<file path="config.mk">
export PLATFORM = ihp-sg13g2
export DESIGN_NAME = prio_enc_arb
export DESIGN_NICKNAME = d
export VERILOG_FILES = /design/src/rtl/prio_pkg.sv /design/src/rtl/prio_search.sv /design/src/rtl/prio_enc_arb.sv
export SDC_FILE = /design/constraint.sdc
export NUM_CORES = 1
export LEC_CHECK = 0
export ABC_AREA = 1
export BUFFER_PORTS_ARGS = -buffer_cell sg13g2_buf_2
export CORE_UTILIZATION = 40
export DETAILED_ROUTE_END_ITERATION = 7
export PLACE_DENSITY = 0.65
export SLEW_MARGIN = 10
export SYNTH_ARGS = -nofsm -noshare
export SYNTH_HDL_FRONTEND = slang
export SYNTH_SLANG_ARGS = --single-unit
</file>
<file path="constraint.sdc">
create_clock -name clk -period 3.9 [get_ports clk]
set_clock_uncertainty 0.05 [all_clocks]
set_input_delay 0.195 -clock clk [delete_from_list [all_inputs] [get_ports clk]]
set_output_delay 0.195 -clock clk [all_outputs]
set_load 0.005 [all_outputs]
</file>
<file path="src/rtl/prio_pkg.sv">
`default_nettype none
// ============================================================================
//  Module   : prio_pkg
//  Purpose  : Shared constants and index helpers for the priority
//             encoder / arbiter slice.
//  Contents : MODE_FIXED / MODE_RR mode encodings,
//             wrap_dec() - decrement modulo n (0 wraps to n-1).
//  Revision : 1.0 - initial release
// ============================================================================
package prio_pkg;

    localparam logic MODE_FIXED = 1'b0;
    localparam logic MODE_RR    = 1'b1;

    // Decrement modulo n; works for any n >= 2, not only powers of two.
    function automatic int wrap_dec(input int v, input int n);
        return (v == 0) ? (n - 1) : (v - 1);
    endfunction

endpackage : prio_pkg
`default_nettype wire

</file>
<file path="src/rtl/prio_search.sv">
`default_nettype none
// ============================================================================
//  Module   : prio_search
//  Purpose  : Combinational circular priority search. The request vector
//             is rotated so that 'start' lands on the MSB, the highest set
//             bit is found, and its position is mapped back to a requester
//             index. Search order: start, start-1, ..., 0, N-1, ..., start+1.
//  Ports    : req   [N-1:0]  request vector
//             start [W-1:0]  highest-priority index for this search
//             found          any request present
//             idx   [W-1:0]  winning requester index (0 when !found)
//  Revision : 1.0 - initial release
// ============================================================================
module prio_search #(
    parameter int N = 16
) (
    input  logic [N-1:0]         req,
    input  logic [$clog2(N)-1:0] start,
    output logic                 found,
    output logic [$clog2(N)-1:0] idx
);

    localparam int W = $clog2(N);

    // Requester index that sits at rotated position j: position N-1 is
    // 'start' itself, position j is start+j+1 modulo N.
    function automatic int src_of(input int st, input int j);
        int s;
        s = st + j + 1;
        if (s >= N) begin
            s = s - N;
        end
        return s;
    endfunction

    logic [N-1:0] rot;
    int           hi;

    always_comb begin
        rot = '0;
        for (int j = 0; j < N; j++) begin
            rot[j] = req[W'(src_of(int'(start), j))];
        end
    end

    always_comb begin
        hi = 0;
        for (int j = 0; j < N; j++) begin
            if (rot[j]) begin
                hi = j;
            end
        end
    end

    assign found = |rot;
    assign idx   = found ? W'(src_of(int'(start), hi)) : '0;

endmodule : prio_search
`default_nettype wire

</file>
<file path="src/rtl/prio_enc_arb.sv">
`default_nettype none
// ============================================================================
//  Module   : prio_enc_arb
//  Purpose  : Registered N-input priority encoder / arbiter with fixed
//             priority or round-robin selection and a valid/ready output
//             register that holds each grant until it is accepted.
//  Ports    : clk, rst (async, active high)
//             req [N-1:0]          request vector
//             mode                 0 = fixed priority, 1 = round-robin
//             out_ready            consumer accepts current grant
//             out_valid            grant register holds a grant
//             out_idx [W-1:0]      granted index
//             out_onehot [N-1:0]   one-hot of out_idx, zero when !out_valid
//  Revision : 1.0 - initial release
// ============================================================================
module prio_enc_arb
    import prio_pkg::*;
#(
    parameter int N = 16
) (
    input  logic                 clk,
    input  logic                 rst,
    input  logic [N-1:0]         req,
    input  logic                 mode,
    input  logic                 out_ready,
    output logic                 out_valid,
    output logic [$clog2(N)-1:0] out_idx,
    output logic [N-1:0]         out_onehot
);

    localparam int W = $clog2(N);

    logic         load;
    logic [W-1:0] last;
    logic [W-1:0] start;
    logic         win_found;
    logic [W-1:0] win_idx;

    // Register accepts new content when empty or when the held grant is
    // being consumed on this edge (back-to-back grants, no bubble).
    assign load = !out_valid || out_ready;

    // Round-robin begins just below the last round-robin winner; fixed
    // priority always begins at the top index.
    assign start = (mode == MODE_RR) ? W'(wrap_dec(int'(last), N)) : W'(N - 1);

    prio_search #(
        .N (N)
    ) u_search (
        .req   (req),
        .start (start),
        .found (win_found),
        .idx   (win_idx)
    );

    always_ff @(posedge clk or posedge rst) begin
        if (rst) begin
            out_valid  <= 1'b0;
            out_idx    <= '0;
            out_onehot <= '0;
            last       <= '0;
        end else if (load) begin
            if (win_found) begin
                out_valid  <= 1'b1;
                out_idx    <= win_idx;
                out_onehot <= {{(N-1){1'b0}}, 1'b1} << win_idx;
                // Fixed-mode grants leave 'last' alone so round-robin
                // resumes where it stopped.
                if (mode == MODE_RR) begin
                    last <= win_idx;
                end
            end else begin
                out_valid  <= 1'b0;
                out_idx    <= '0;
                out_onehot <= '0;
            end
        end
    end

endmodule : prio_enc_arb
`default_nettype wire

</file>
==> results of run 1 <==
[logic make-up after synthesis]
group | Yosys count | share of synthesized area (%)
xor gates and xnor gates | 6 | 1.981
AOI/OAI and AO/OA | 61 | 13.00
muxes | 4 | 1.651
DFF | 25 | 27.86
and+or+nand+nor | 248 | 47.34
buffers and inverters | 44 | 8.172
[power groups by stage]
stage	Combinational, mW	Sequential, mW	Clock, mW
3_3_place_gp	1.13	0.511	0
2_1_floorplan	0.909	0.504	0
5_1_grt	1.29	0.515	0.118
6_report	1.15	0.507	0.104
4_1_cts	1.15	0.507	0.108
3_5_place_dp	1.14	0.513	0
[layer usage]
layer | part of all wire [%] | track usage, %
Metal5 | 0 | 0
Metal4 | 1.1 | 0
Metal3 | 42 | 9.472
Metal2 | 56 | 15.84
[final cells by class]
type	count	area (µm²)
repair buffers	59	500.8
clock buffers	5	72.58
fillers	688	5835
flip-flops and latches	25	1225
inverters	30	168.7
clock inverters	3	16.33
multi-input cells	319	2812
[state kept, by name, indices dropped and copies added (netlist names)]
signal and count:
out_onehot 16, last 4, out_idx 4, out_valid 1
[synthesized netlist by cell type, drive strengths merged]
cell type  count  area [µm²]
o21ai         34       308.4
nand2        144        1132
nand3b         2       25.40
inv           30       168.7
or2            2       18.14
mux2           4       72.58
nor2b          5       45.36
nand2b        17       165.1
a21o           2       25.40
xnor2          5       72.58
buf           14       190.5
nor2          23       192.3
and2           6       54.43
xor2           1       14.52
nor3           3       27.22
nand3         45       408.2
or3            1       12.70
a21oi         25       237.7
dfrbpq        25        1225
[how the worst min path moves through the flow]
stage	cells past startpoint	slack [ps]	from	to
2_1_floorplan	2	230	out_onehot[3]$_DFFE_PP0P_	out_onehot[3]$_DFFE_PP0P_
3_3_place_gp	2	230	out_idx[0]$_DFFE_PP0P_	out_idx[0]$_DFFE_PP0P_
3_5_place_dp	2	230	out_onehot[7]$_DFFE_PP0P_	out_onehot[7]$_DFFE_PP0P_
4_1_cts	4	230	out_ready	out_onehot[7]$_DFFE_PP0P_
5_1_grt	4	250	out_ready	out_onehot[6]$_DFFE_PP0P_
6_report	4	230	out_ready	out_onehot[5]$_DFFE_PP0P_
[critical path, delay by kind of cell, from the launching register on]
kind | cells | cell delay (ps)
AND/OR/NAND/NOR | 26 | 1760
buffers and inverters | 2 | 320
flip-flops | 1 | 260
XOR/XNOR | 1 | 190
AO/OA/AOI/OAI | 1 | 160
[through the flow]
stage               setup WS (ps)  cells
floorplan                    1642    388
global route                735.7    441
global placement            965.8    433
detailed placement          899.3    433
finish                       1059    441
CTS                          1052    441
==> summary.md, run 1 <==
| Metric | Value |
|---|---|
| Worst Path Required | 3920 ps |
| Count of cell types in the netlist | 27 |
| DR WL Metal4 | 93 µm |
| Highest-count cells in the layout ignoring fill and taps | sg13g2_nand2_1, sg13g2_nand3_1, sg13g2_buf_2 |
| Hold slack final | 231.6 ps |
| Grt ovf | 0 |
| Area Overhead vs Synth | 9.080% |
| Pins Over Slew Limit | 0 |
| Die area | 0.01955 mm² |
| WS Path Type | flip-flop to flip-flop |
| Cell occurring most often along the worst timing path | sg13g2_nand2_2 |
| Number of detailed-routing iterations run before antenna repair | 4 |
| Switching power total | 0.8252 mW |
| Total Negative Setup Slacks | 0 ps |
| Clock buffers created by TritonCTS | 5 |
| Post-DP HPWL | 7323 µm |
| Type of element capturing the critical path | flip-flop |
| Cts-stage hold buffer count | 0 |
| Mapped cell area | ~0.0044 mm² |
| Biggest fanout along the worst timing path | 8 |
| Transition time at the pin with the least slew margin | 358.6 ps |
| Sequential Power Share | roughly 29% |
| Number of tap cells inserted | 0 |
| Share of the core filled with cells in the final layout | 45.11% |
| Resize count post-CTS | 0 |
| Internal | 0.9350 mW |
| Max stage delay on crit path | approximately 260 ps |
| Leakage | between 300 and 400 nW |
| Number of violations of the max-capacitance limit | 0 |
| Final setup violation count | 0 |
| Number of buffers inserted by post-CTS setup repair | 0 |
| Reg2reg setup slack | 1060 ps |
| Final number of hold-violating endpoints | 0 |
| I/O pin count | 41 |
| Last weighted congestion value of the routability-driven placer | a little under 0.5 |
| Ratio of cells with drive above 1 in the final layout | 18.37% |
| Post-synthesis area per instance | 11.33 µm² |
| Number of inserted diodes | 0 |
| Via count of the first global-routing pass | 2440 |
| Unrepaired setup endpoints after global routing | no |
| Maximum level of the CTS H-tree | 2 |
| Slowest cell on crit path | sg13g2_dfrbpq_1 |
| Critical path destination | out_onehot[13]$_DFFE_PP0P_ |
| Vert. Die Dim | roughly 140 µm |
| Wire length of the first global-routing pass | 14060 µm |
| Arrival time at the worst endpoint | ~2900 ps |
| Worst reg-to-reg path cell count | 30 |
| Die width | 139.8 µm |
| Initial core utilization | 41.36% |
| DRC violations left | 0 |
| Clk pwr share | 5.9% |
| Final period demand of the worst path | roughly 2800 ps |
| Gate count after technology mapping | 388 |
| Clock transition at the registers of the reported paths | 40 ps |
| Final cycle utilization of the critical path | between 70 and 80% |
| Largest net degree at the start of global routing | 9 |
| Port bufs | 40 |
| Start of the worst register-to-register path | last[0]$_DFFE_PP0P_ |
| Hold Crit Class | input pin to flip-flop |
| CTS root buf | sg13g2_buf_4 |
| WL/cell | 19.82 µm |
| Number of vias per cell | between 5 and 6 |
| Critical Path Source | last[0]$_DFFE_PP0P_ |
| TritonCTS sink count | 25 |
| Core Region | 0.01063 mm² |
| Terminus of the critical flop-to-flop path | out_onehot[13]$_DFFE_PP0P_ |
| Highest achievable clock rate | 352.0 MHz |
| Maximum vdd ir drop | 0.006887 V |
| Metal2 layer wirelength in the final routing | roughly 5000 µm |
| Power density normalized to cell area | 367.1 mW/mm² |
| Maximum clock path buffer count | 2 |
| Count of warnings emitted by yosys | 1 |
| Post-route design area | between 0.004 and 0.005 mm² |
| Element type at the critical path start | flip-flop |
| Area after detailed placement | around 0.0047 mm² |
| Most frequent standard cell in the layout excluding fill and tap cells | sg13g2_nand2_1 |
| Number of max-fanout violations in the final report | 0 |
| Initial antenna violation count | 0 |
| Source-to-sink clock delay at the later pin of the worst-skew pair | 190 ps |
| Outcome | finished, final reports clean |
| Count of vias placed by the detailed router | 2508 |
| Total power | 1.761 mW |
| Antenna-violating nets left | 0 |
| Post-synthesis register bit count | 25 |
| Share of total power in combinational logic | between 60% and 70% |
| TritonCTS clock tree | done |
| Layout Nets | 460 |
| Row count | 27 |
| Routed wire length | 8741 µm |
| Starting DRC count in detailed routing | 121 |
| Global routing usage summed across all routing layers | 6.136% |
| Max-slew headroom at the worst pin | 85.70% |
| Length of routed Metal3 wiring | 3714 µm |
| Synthesized Nets | 408 |
| Sequential-to-total area share from yosys stat | between 20% and 30% |
| Switching share of power | 46.87% |
(Power assumes the default switching activity.)
==> run 2, diff against run 1 <==
- clock period: 3.9 -> 2.9 ns (I/O delays scaled with it)
==> summary.md, run 2 (same netlist as run 1, synthesis figures left out) <==
| Metric | Value |
|---|---|
| Slowest cell on crit path | sg13g2_dfrbpq_1 (unchanged) |
| Die width | 139.8 µm (unchanged) |
| Initial antenna violation count | 0 (unchanged) |
| Number of inserted diodes | 0 (unchanged) |
| Post-DP HPWL | 7274 µm (was 7323 µm) |
| Global routing usage summed across all routing layers | 6.239% (was 6.136%) |
| Number of violations of the max-capacitance limit | 0 (unchanged) |
| Max stage delay on crit path | 260 ps (about the same) |
| Number of tap cells inserted | 0 (unchanged) |
| Worst Path Required | 2930 ps (was 3920 ps) |
| Final number of hold-violating endpoints | 0 (unchanged) |
| Non-filler cells, final | 453 (was 441) |
| Total power | 2.456 mW (was 1.761 mW) |
| Number of max-fanout violations in the final report | 0 (unchanged) |
| Routed wire length | 8881 µm (was 8741 µm) |
| Pins Over Slew Limit | 0 (unchanged) |
| Port bufs | 40 (unchanged) |
| Grt ovf | 0 (unchanged) |
| Reg with most FFs | out_onehot (unchanged) |
| Core Region | 0.01063 mm² (unchanged) |
| Layout Nets | 472 (was 460) |
| Ratio of cells with drive above 1 in the final layout | 19.65% (was 18.37%) |
| Starting DRC count in detailed routing | 180 (was 121) |
| Share of the core filled with cells in the final layout | 46.13% (was 45.11%) |
| End point of the most critical hold path | out_onehot[6]$_DFFE_PP0P_ (was out_onehot[5]$_DFFE_PP0P_) |
| Flip-flop count of the largest register after layout | 16 (unchanged) |
| I/O pin count | 41 (unchanged) |
| Start of the worst register-to-register path | last[1]$_DFFE_PP0P_ (was last[0]$_DFFE_PP0P_) |
| Highest-count cells in the layout ignoring fill and taps | sg13g2_nand2_1, sg13g2_nand3_1, sg13g2_buf_2 (unchanged) |
| Number of detailed-routing iterations run before antenna repair | 4 (unchanged) |
| Arrival time at the worst endpoint | 2670 ps (was 2860 ps) |
| Final cycle utilization of the critical path | 91.13% (was 72.85%) |
| Wire length of the first global-routing pass | 14200 µm (was 14060 µm) |
| Terminus of the critical flop-to-flop path | out_onehot[7]$_DFFE_PP0P_ (was out_onehot[13]$_DFFE_PP0P_) |
| Power density normalized to cell area | 500.9 mW/mm² (was 367.1 mW/mm²) |
| Element type at the critical path start | flip-flop (unchanged) |
| Leakage | 375.8 nW (was 380.9 nW) |
| Count of vias placed by the detailed router | 2548 (was 2508) |
| Maximum vdd ir drop | 0.01069 V (was 0.006887 V) |
| Maximum clock path buffer count | 2 (unchanged) |
| Dpl cells | 436 (was 433) |
| Row count | 27 (unchanged) |
| Max-slew headroom at the worst pin | 90.04% (was 85.70%) |
| Final period demand of the worst path | 2643 ps (was 2841 ps) |
| Outcome | finished, final reports clean (unchanged) |
| Last weighted congestion value of the routability-driven placer | 0.4895 (was 0.4849) |
| Die area | 0.01955 mm² (unchanged) |
| Most frequent standard cell in the layout excluding fill and tap cells | sg13g2_nand2_1 (unchanged) |
| Source-to-sink clock delay at the later pin of the worst-skew pair | 190 ps (about the same) |
| DRC violations left | 0 (unchanged) |
| CTS root buf | sg13g2_buf_4 (unchanged) |
| TritonCTS sink count | 25 (unchanged) |
| Largest net degree at the start of global routing | 9 (unchanged) |
| Initial core utilization | 41.36% (unchanged) |
| Vert. Die Dim | 139.8 µm (unchanged) |
| Biggest fanout along the worst timing path | 8 (unchanged) |
| Transition time at the pin with the least slew margin | 249.8 ps (was 358.6 ps) |
| Maximum level of the CTS H-tree | 2 (unchanged) |
| TritonCTS clock tree | done (unchanged) |
| Clock transition at the registers of the reported paths | 50 ps (was 40 ps) |
| Highest achievable clock rate | 378.4 MHz (was 352.0 MHz) |
| Clock buffers created by TritonCTS | 5 (unchanged) |
| Hold Crit Class | input pin to flip-flop (unchanged) |
| Area Overhead vs Synth | 11.56% (was 9.080%) |
| Hold Path Stages | 4 (unchanged) |
| Cts-stage hold buffer count | 0 (unchanged) |
| WL/cell | 19.60 µm (was 19.82 µm) |
| Number of vias per cell | 5.625 (was 5.687) |
| Worst min-delay path startpoint | out_ready (unchanged) |
| Worst reg-to-reg path cell count | 29 (was 30) |
| Antenna-violating nets left | 0 (unchanged) |
| Registers with the most flip-flops | out_onehot x16, last x4, out_idx x4 (unchanged) |
| Via count of the first global-routing pass | 2470 (was 2440) |
| Final setup violation count | 0 (unchanged) |
| Type of element capturing the critical path | flip-flop (unchanged) |
| WS Path Type | flip-flop to flip-flop (unchanged) |
| Reg2reg setup slack | 260 ps (was 1060 ps) |
| Cell occurring most often along the worst timing path | sg13g2_nand2_2 (unchanged) |
## run 2: cell types whose count changed in the layout (fill, tap and decap cells not counted)
cell / delta
sg13g2_buf_1: +7
sg13g2_buf_2: +4
sg13g2_buf_4: +1
sg13g2_dfrbpq_1: -1
sg13g2_dfrbpq_2: +1
sg13g2_inv_1: -1
sg13g2_inv_2: +1
sg13g2_nor2b_1: -1
sg13g2_nor2b_2: +1
## run 2: metrics by stage
step	worst slack [ps]	hold WS, ps	instance area (µm²)	TNS (ps)
floorplan	669.2	225.3	4396	0
global placement	155.0	230.1	4734	0
detailed placement	163.6	231.3	4734	0
CTS	144.9	165.0	4823	0
global route	-7.474	180.9	4904	-8.404
finish	257.1	165.3	4904	0
## run 2: power breakdown
group	internal [mW]	switching (mW)	total, mW
sequential	0.628	0.0569	0.685
combinational	0.625	1.00	1.63
clock	0.0668	0.0751	0.142
## run 2: area by class of cell
class | instances | area [µm²]
clock inverters | 3 | 16.33
clock buffers | 5 | 72.58
repair buffers | 71 | 602.4
flip-flops and latches | 25 | 1227
inverters | 30 | 170.6
fillers | 680 | 5726
multi-input cells | 319 | 2816
## run 2: how the worst max path moves through the flow
stage,end,start,depth (start not counted)
6_report,out_onehot[7]$_DFFE_PP0P_,last[1]$_DFFE_PP0P_,29
3_5_place_dp,out_onehot[7]$_DFFE_PP0P_,last[0]$_DFFE_PP0P_,22
4_1_cts,out_onehot[7]$_DFFE_PP0P_,last[0]$_DFFE_PP0P_,22
2_1_floorplan,out_onehot[15]$_DFFE_PP0P_,last[0]$_DFFE_PP0P_,29
3_3_place_gp,out_onehot[12]$_DFFE_PP0P_,last[0]$_DFFE_PP0P_,23
5_1_grt,out_onehot[7]$_DFFE_PP0P_,last[1]$_DFFE_PP0P_,29
## run 2: critical path, delay by kind of cell (launching register included)
kind	cells	cell delay (ps)
XOR/XNOR	1	180
buffers and inverters	2	210
flip-flops	1	260
AND/OR/NAND/NOR	26	1830
## run 2: repair_timing
| action | 4_1_cts | 5_1_grt |
|---|---|---|
| setup buffers | 0 | 9 |
| hold endpoints to repair | 0 | 0 |
| setup endpoints to repair | 0 | 18 |
| resized for setup | 0 | 4 |
## run 2: per-layer routing
layer / track usage, % / wire length, µm / vias up
Metal1: - / - / 1398
Metal2: 15.62 / 4803 / 1120
Metal3: 9.996 / 3904 / 30
Metal4: 0 / 173 / 0
Metal5: 0 / 0 / -
==> run 3, diff against run 2 <==
- MAX_ROUTING_LAYER: default -> Metal4
==> summary.md, run 3 (same netlist as run 1, synthesis figures left out) <==
| Metric | Value |
|---|---|
| Number of tap cells inserted | 0 (unchanged) |
| Antenna-violating nets left | 0 (unchanged) |
| Core Region | 0.01063 mm² (unchanged) |
| Initial antenna violation count | 0 (unchanged) |
| Slowest cell on crit path | sg13g2_dfrbpq_1 (unchanged) |
| Number of detailed-routing iterations run before antenna repair | 4 (unchanged) |
| TritonCTS sink count | 25 (unchanged) |
| Start of the worst register-to-register path | last[1]$_DFFE_PP0P_ (unchanged) |
| Final period demand of the worst path | 2636 ps (was 2643 ps) |
| Ratio of cells with drive above 1 in the final layout | 19.65% (unchanged) |
| Highest-count cells in the layout ignoring fill and taps | sg13g2_nand2_1, sg13g2_nand3_1, sg13g2_buf_2 (unchanged) |
| Cell occurring most often along the worst timing path | sg13g2_nand2_2 (unchanged) |
| Maximum level of the CTS H-tree | 2 (unchanged) |
| Reg2reg setup slack | 260 ps (about the same) |
| Final cycle utilization of the critical path | 90.89% (was 91.13%) |
| Maximum vdd ir drop | 0.01068 V (was 0.01069 V) |
| Area Overhead vs Synth | 11.56% (unchanged) |
| Hold Crit Class | input pin to flip-flop (unchanged) |
| End point of the most critical hold path | out_onehot[6]$_DFFE_PP0P_ (unchanged) |
| Grt ovf | 0 (unchanged) |
| Number of inserted diodes | 0 (unchanged) |
| CTS root buf | sg13g2_buf_4 (unchanged) |
| Transition time at the pin with the least slew margin | 251.5 ps (was 249.8 ps) |
| Registers with the most flip-flops | out_onehot x16, last x4, out_idx x4 (unchanged) |
| Initial core utilization | 41.36% (unchanged) |
| Count of vias placed by the detailed router | 2560 (was 2548) |
| Via count of the first global-routing pass | 2491 (was 2470) |
| Outcome | finished, final reports clean (unchanged) |
| Die width | 139.8 µm (unchanged) |
| Dpl cells | 436 (unchanged) |
| I/O pin count | 41 (unchanged) |
| Cts-stage hold buffer count | 0 (unchanged) |
| TritonCTS clock tree | done (unchanged) |
| Flip-flop count of the largest register after layout | 16 (unchanged) |
| Max-slew headroom at the worst pin | 89.97% (was 90.04%) |
| Global routing usage summed across all routing layers | 8.701% (was 6.239%) |
| Final setup violation count | 0 (unchanged) |
| DRC violations left | 0 (unchanged) |
| Clock transition at the registers of the reported paths | 50 ps (about the same) |
| Element type at the critical path start | flip-flop (unchanged) |
| Leakage | 375.8 nW (unchanged) |
| WL/cell | 19.62 µm (was 19.60 µm) |
| Starting DRC count in detailed routing | 164 (was 180) |
| Largest net degree at the start of global routing | 9 (unchanged) |
| Layout Nets | 472 (unchanged) |
| Pins Over Slew Limit | 0 (unchanged) |
| Worst Path Required | 2930 ps (about the same) |
| Total power | 2.461 mW (was 2.456 mW) |
| Hold Path Stages | 4 (unchanged) |
| Power density normalized to cell area | 501.7 mW/mm² (was 500.9 mW/mm²) |
| Port bufs | 40 (unchanged) |
| Worst min-delay path startpoint | out_ready (unchanged) |
| Maximum clock path buffer count | 2 (unchanged) |
| Pre-CTS WS | 163.6 ps (unchanged) |
| Die area | 0.01955 mm² (unchanged) |
| Number of violations of the max-capacitance limit | 0 (unchanged) |
| Reg with most FFs | out_onehot (unchanged) |
| Highest achievable clock rate | 379.4 MHz (was 378.4 MHz) |
| Routed wire length | 8890 µm (was 8881 µm) |
| Source-to-sink clock delay at the later pin of the worst-skew pair | 200 ps (was 190 ps) |
| WS Path Type | flip-flop to flip-flop (unchanged) |
| Share of the core filled with cells in the final layout | 46.13% (unchanged) |
| Worst reg-to-reg path cell count | 29 (unchanged) |
| Final number of hold-violating endpoints | 0 (unchanged) |
| Last weighted congestion value of the routability-driven placer | 0.6096 (was 0.4895) |
| Non-filler cells, final | 453 (unchanged) |
| Arrival time at the worst endpoint | 2670 ps (about the same) |
| Vert. Die Dim | 139.8 µm (unchanged) |
| Type of element capturing the critical path | flip-flop (unchanged) |
| Max stage delay on crit path | 260 ps (about the same) |
| Clock buffers created by TritonCTS | 5 (unchanged) |
| Number of vias per cell | 5.651 (was 5.625) |
| Most frequent standard cell in the layout excluding fill and tap cells | sg13g2_nand2_1 (unchanged) |
| Terminus of the critical flop-to-flop path | out_onehot[7]$_DFFE_PP0P_ (unchanged) |
| Crit path setup slack, layout | 264.2 ps (was 257.1 ps) |
| Wire length of the first global-routing pass | 14260 µm (was 14200 µm) |
| Row count | 27 (unchanged) |
| Biggest fanout along the worst timing path | 8 (unchanged) |
| Post-DP HPWL | 7274 µm (unchanged) |
| Number of max-fanout violations in the final report | 0 (unchanged) |
[run 3: what timing repair did]
item,4_1_cts,5_1_grt
gates resized for setup,0,4
setup endpoints to repair,0,18
setup buffers,0,9
[run 3: critical path: cells and delay by family (launching register included)]
family        cells  cell delay [ps]
buf+inv           2              210
flops             1              260
simple gates     26             1810
xor+xnor          1              190
[run 3: where the power goes]
part | internal, mW | total, mW | switching [mW]
Clock | 0.0668 | 0.143 | 0.0760
Combinational | 0.625 | 1.63 | 1.01
Sequential | 0.628 | 0.685 | 0.0565
[run 3: final cells by class]
| class | instances | area, µm² |
|---|---|---|
| inverter | 30 | 170.6 |
| fill | 680 | 5726 |
| clock inverter | 3 | 16.33 |
| sequential | 25 | 1227 |
| multi-input combinational | 319 | 2816 |
| clock buffer | 5 | 72.58 |
| timing repair buffer | 71 | 602.4 |
[run 3: how the worst max path moves through the flow]
stage | from | endpoint | slack (ps) | cells past startpoint
finish | last[1]$_DFFE_PP0P_ | out_onehot[7]$_DFFE_PP0P_ | 260 | 29
global route | last[1]$_DFFE_PP0P_ | out_onehot[7]$_DFFE_PP0P_ | -8 | 29
CTS | last[0]$_DFFE_PP0P_ | out_onehot[7]$_DFFE_PP0P_ | 140 | 22
detailed placement | last[0]$_DFFE_PP0P_ | out_onehot[7]$_DFFE_PP0P_ | 160 | 22
global placement | last[0]$_DFFE_PP0P_ | out_onehot[12]$_DFFE_PP0P_ | 150 | 23
floorplan | last[0]$_DFFE_PP0P_ | out_onehot[15]$_DFFE_PP0P_ | 670 | 29
[run 3: routing by layer]
| layer | up-vias | wire length (µm) | share of wire, % | global-route usage (%) |
|---|---|---|---|---|
| Metal1 | 1395 | - | - | - |
| Metal2 | 1128 | 4830 | 54 | 15.74 |
| Metal3 | 37 | 3900 | 44 | 9.960 |
| Metal4 | 0 | 159 | 1.8 | 0 |
| Metal5 | - | 0 | 0 | - |
[run 3: per-stage QoR]
stage	hold slack [ps]	instance area (µm²)	TNS, ps
after floorplan	225.3	4396	0
after global placement	230.1	4734	0
after detailed placement	231.3	4734	0
after CTS	165.0	4823	0
after global routing	180.9	4904	-8.719
final	164.5	4904	0
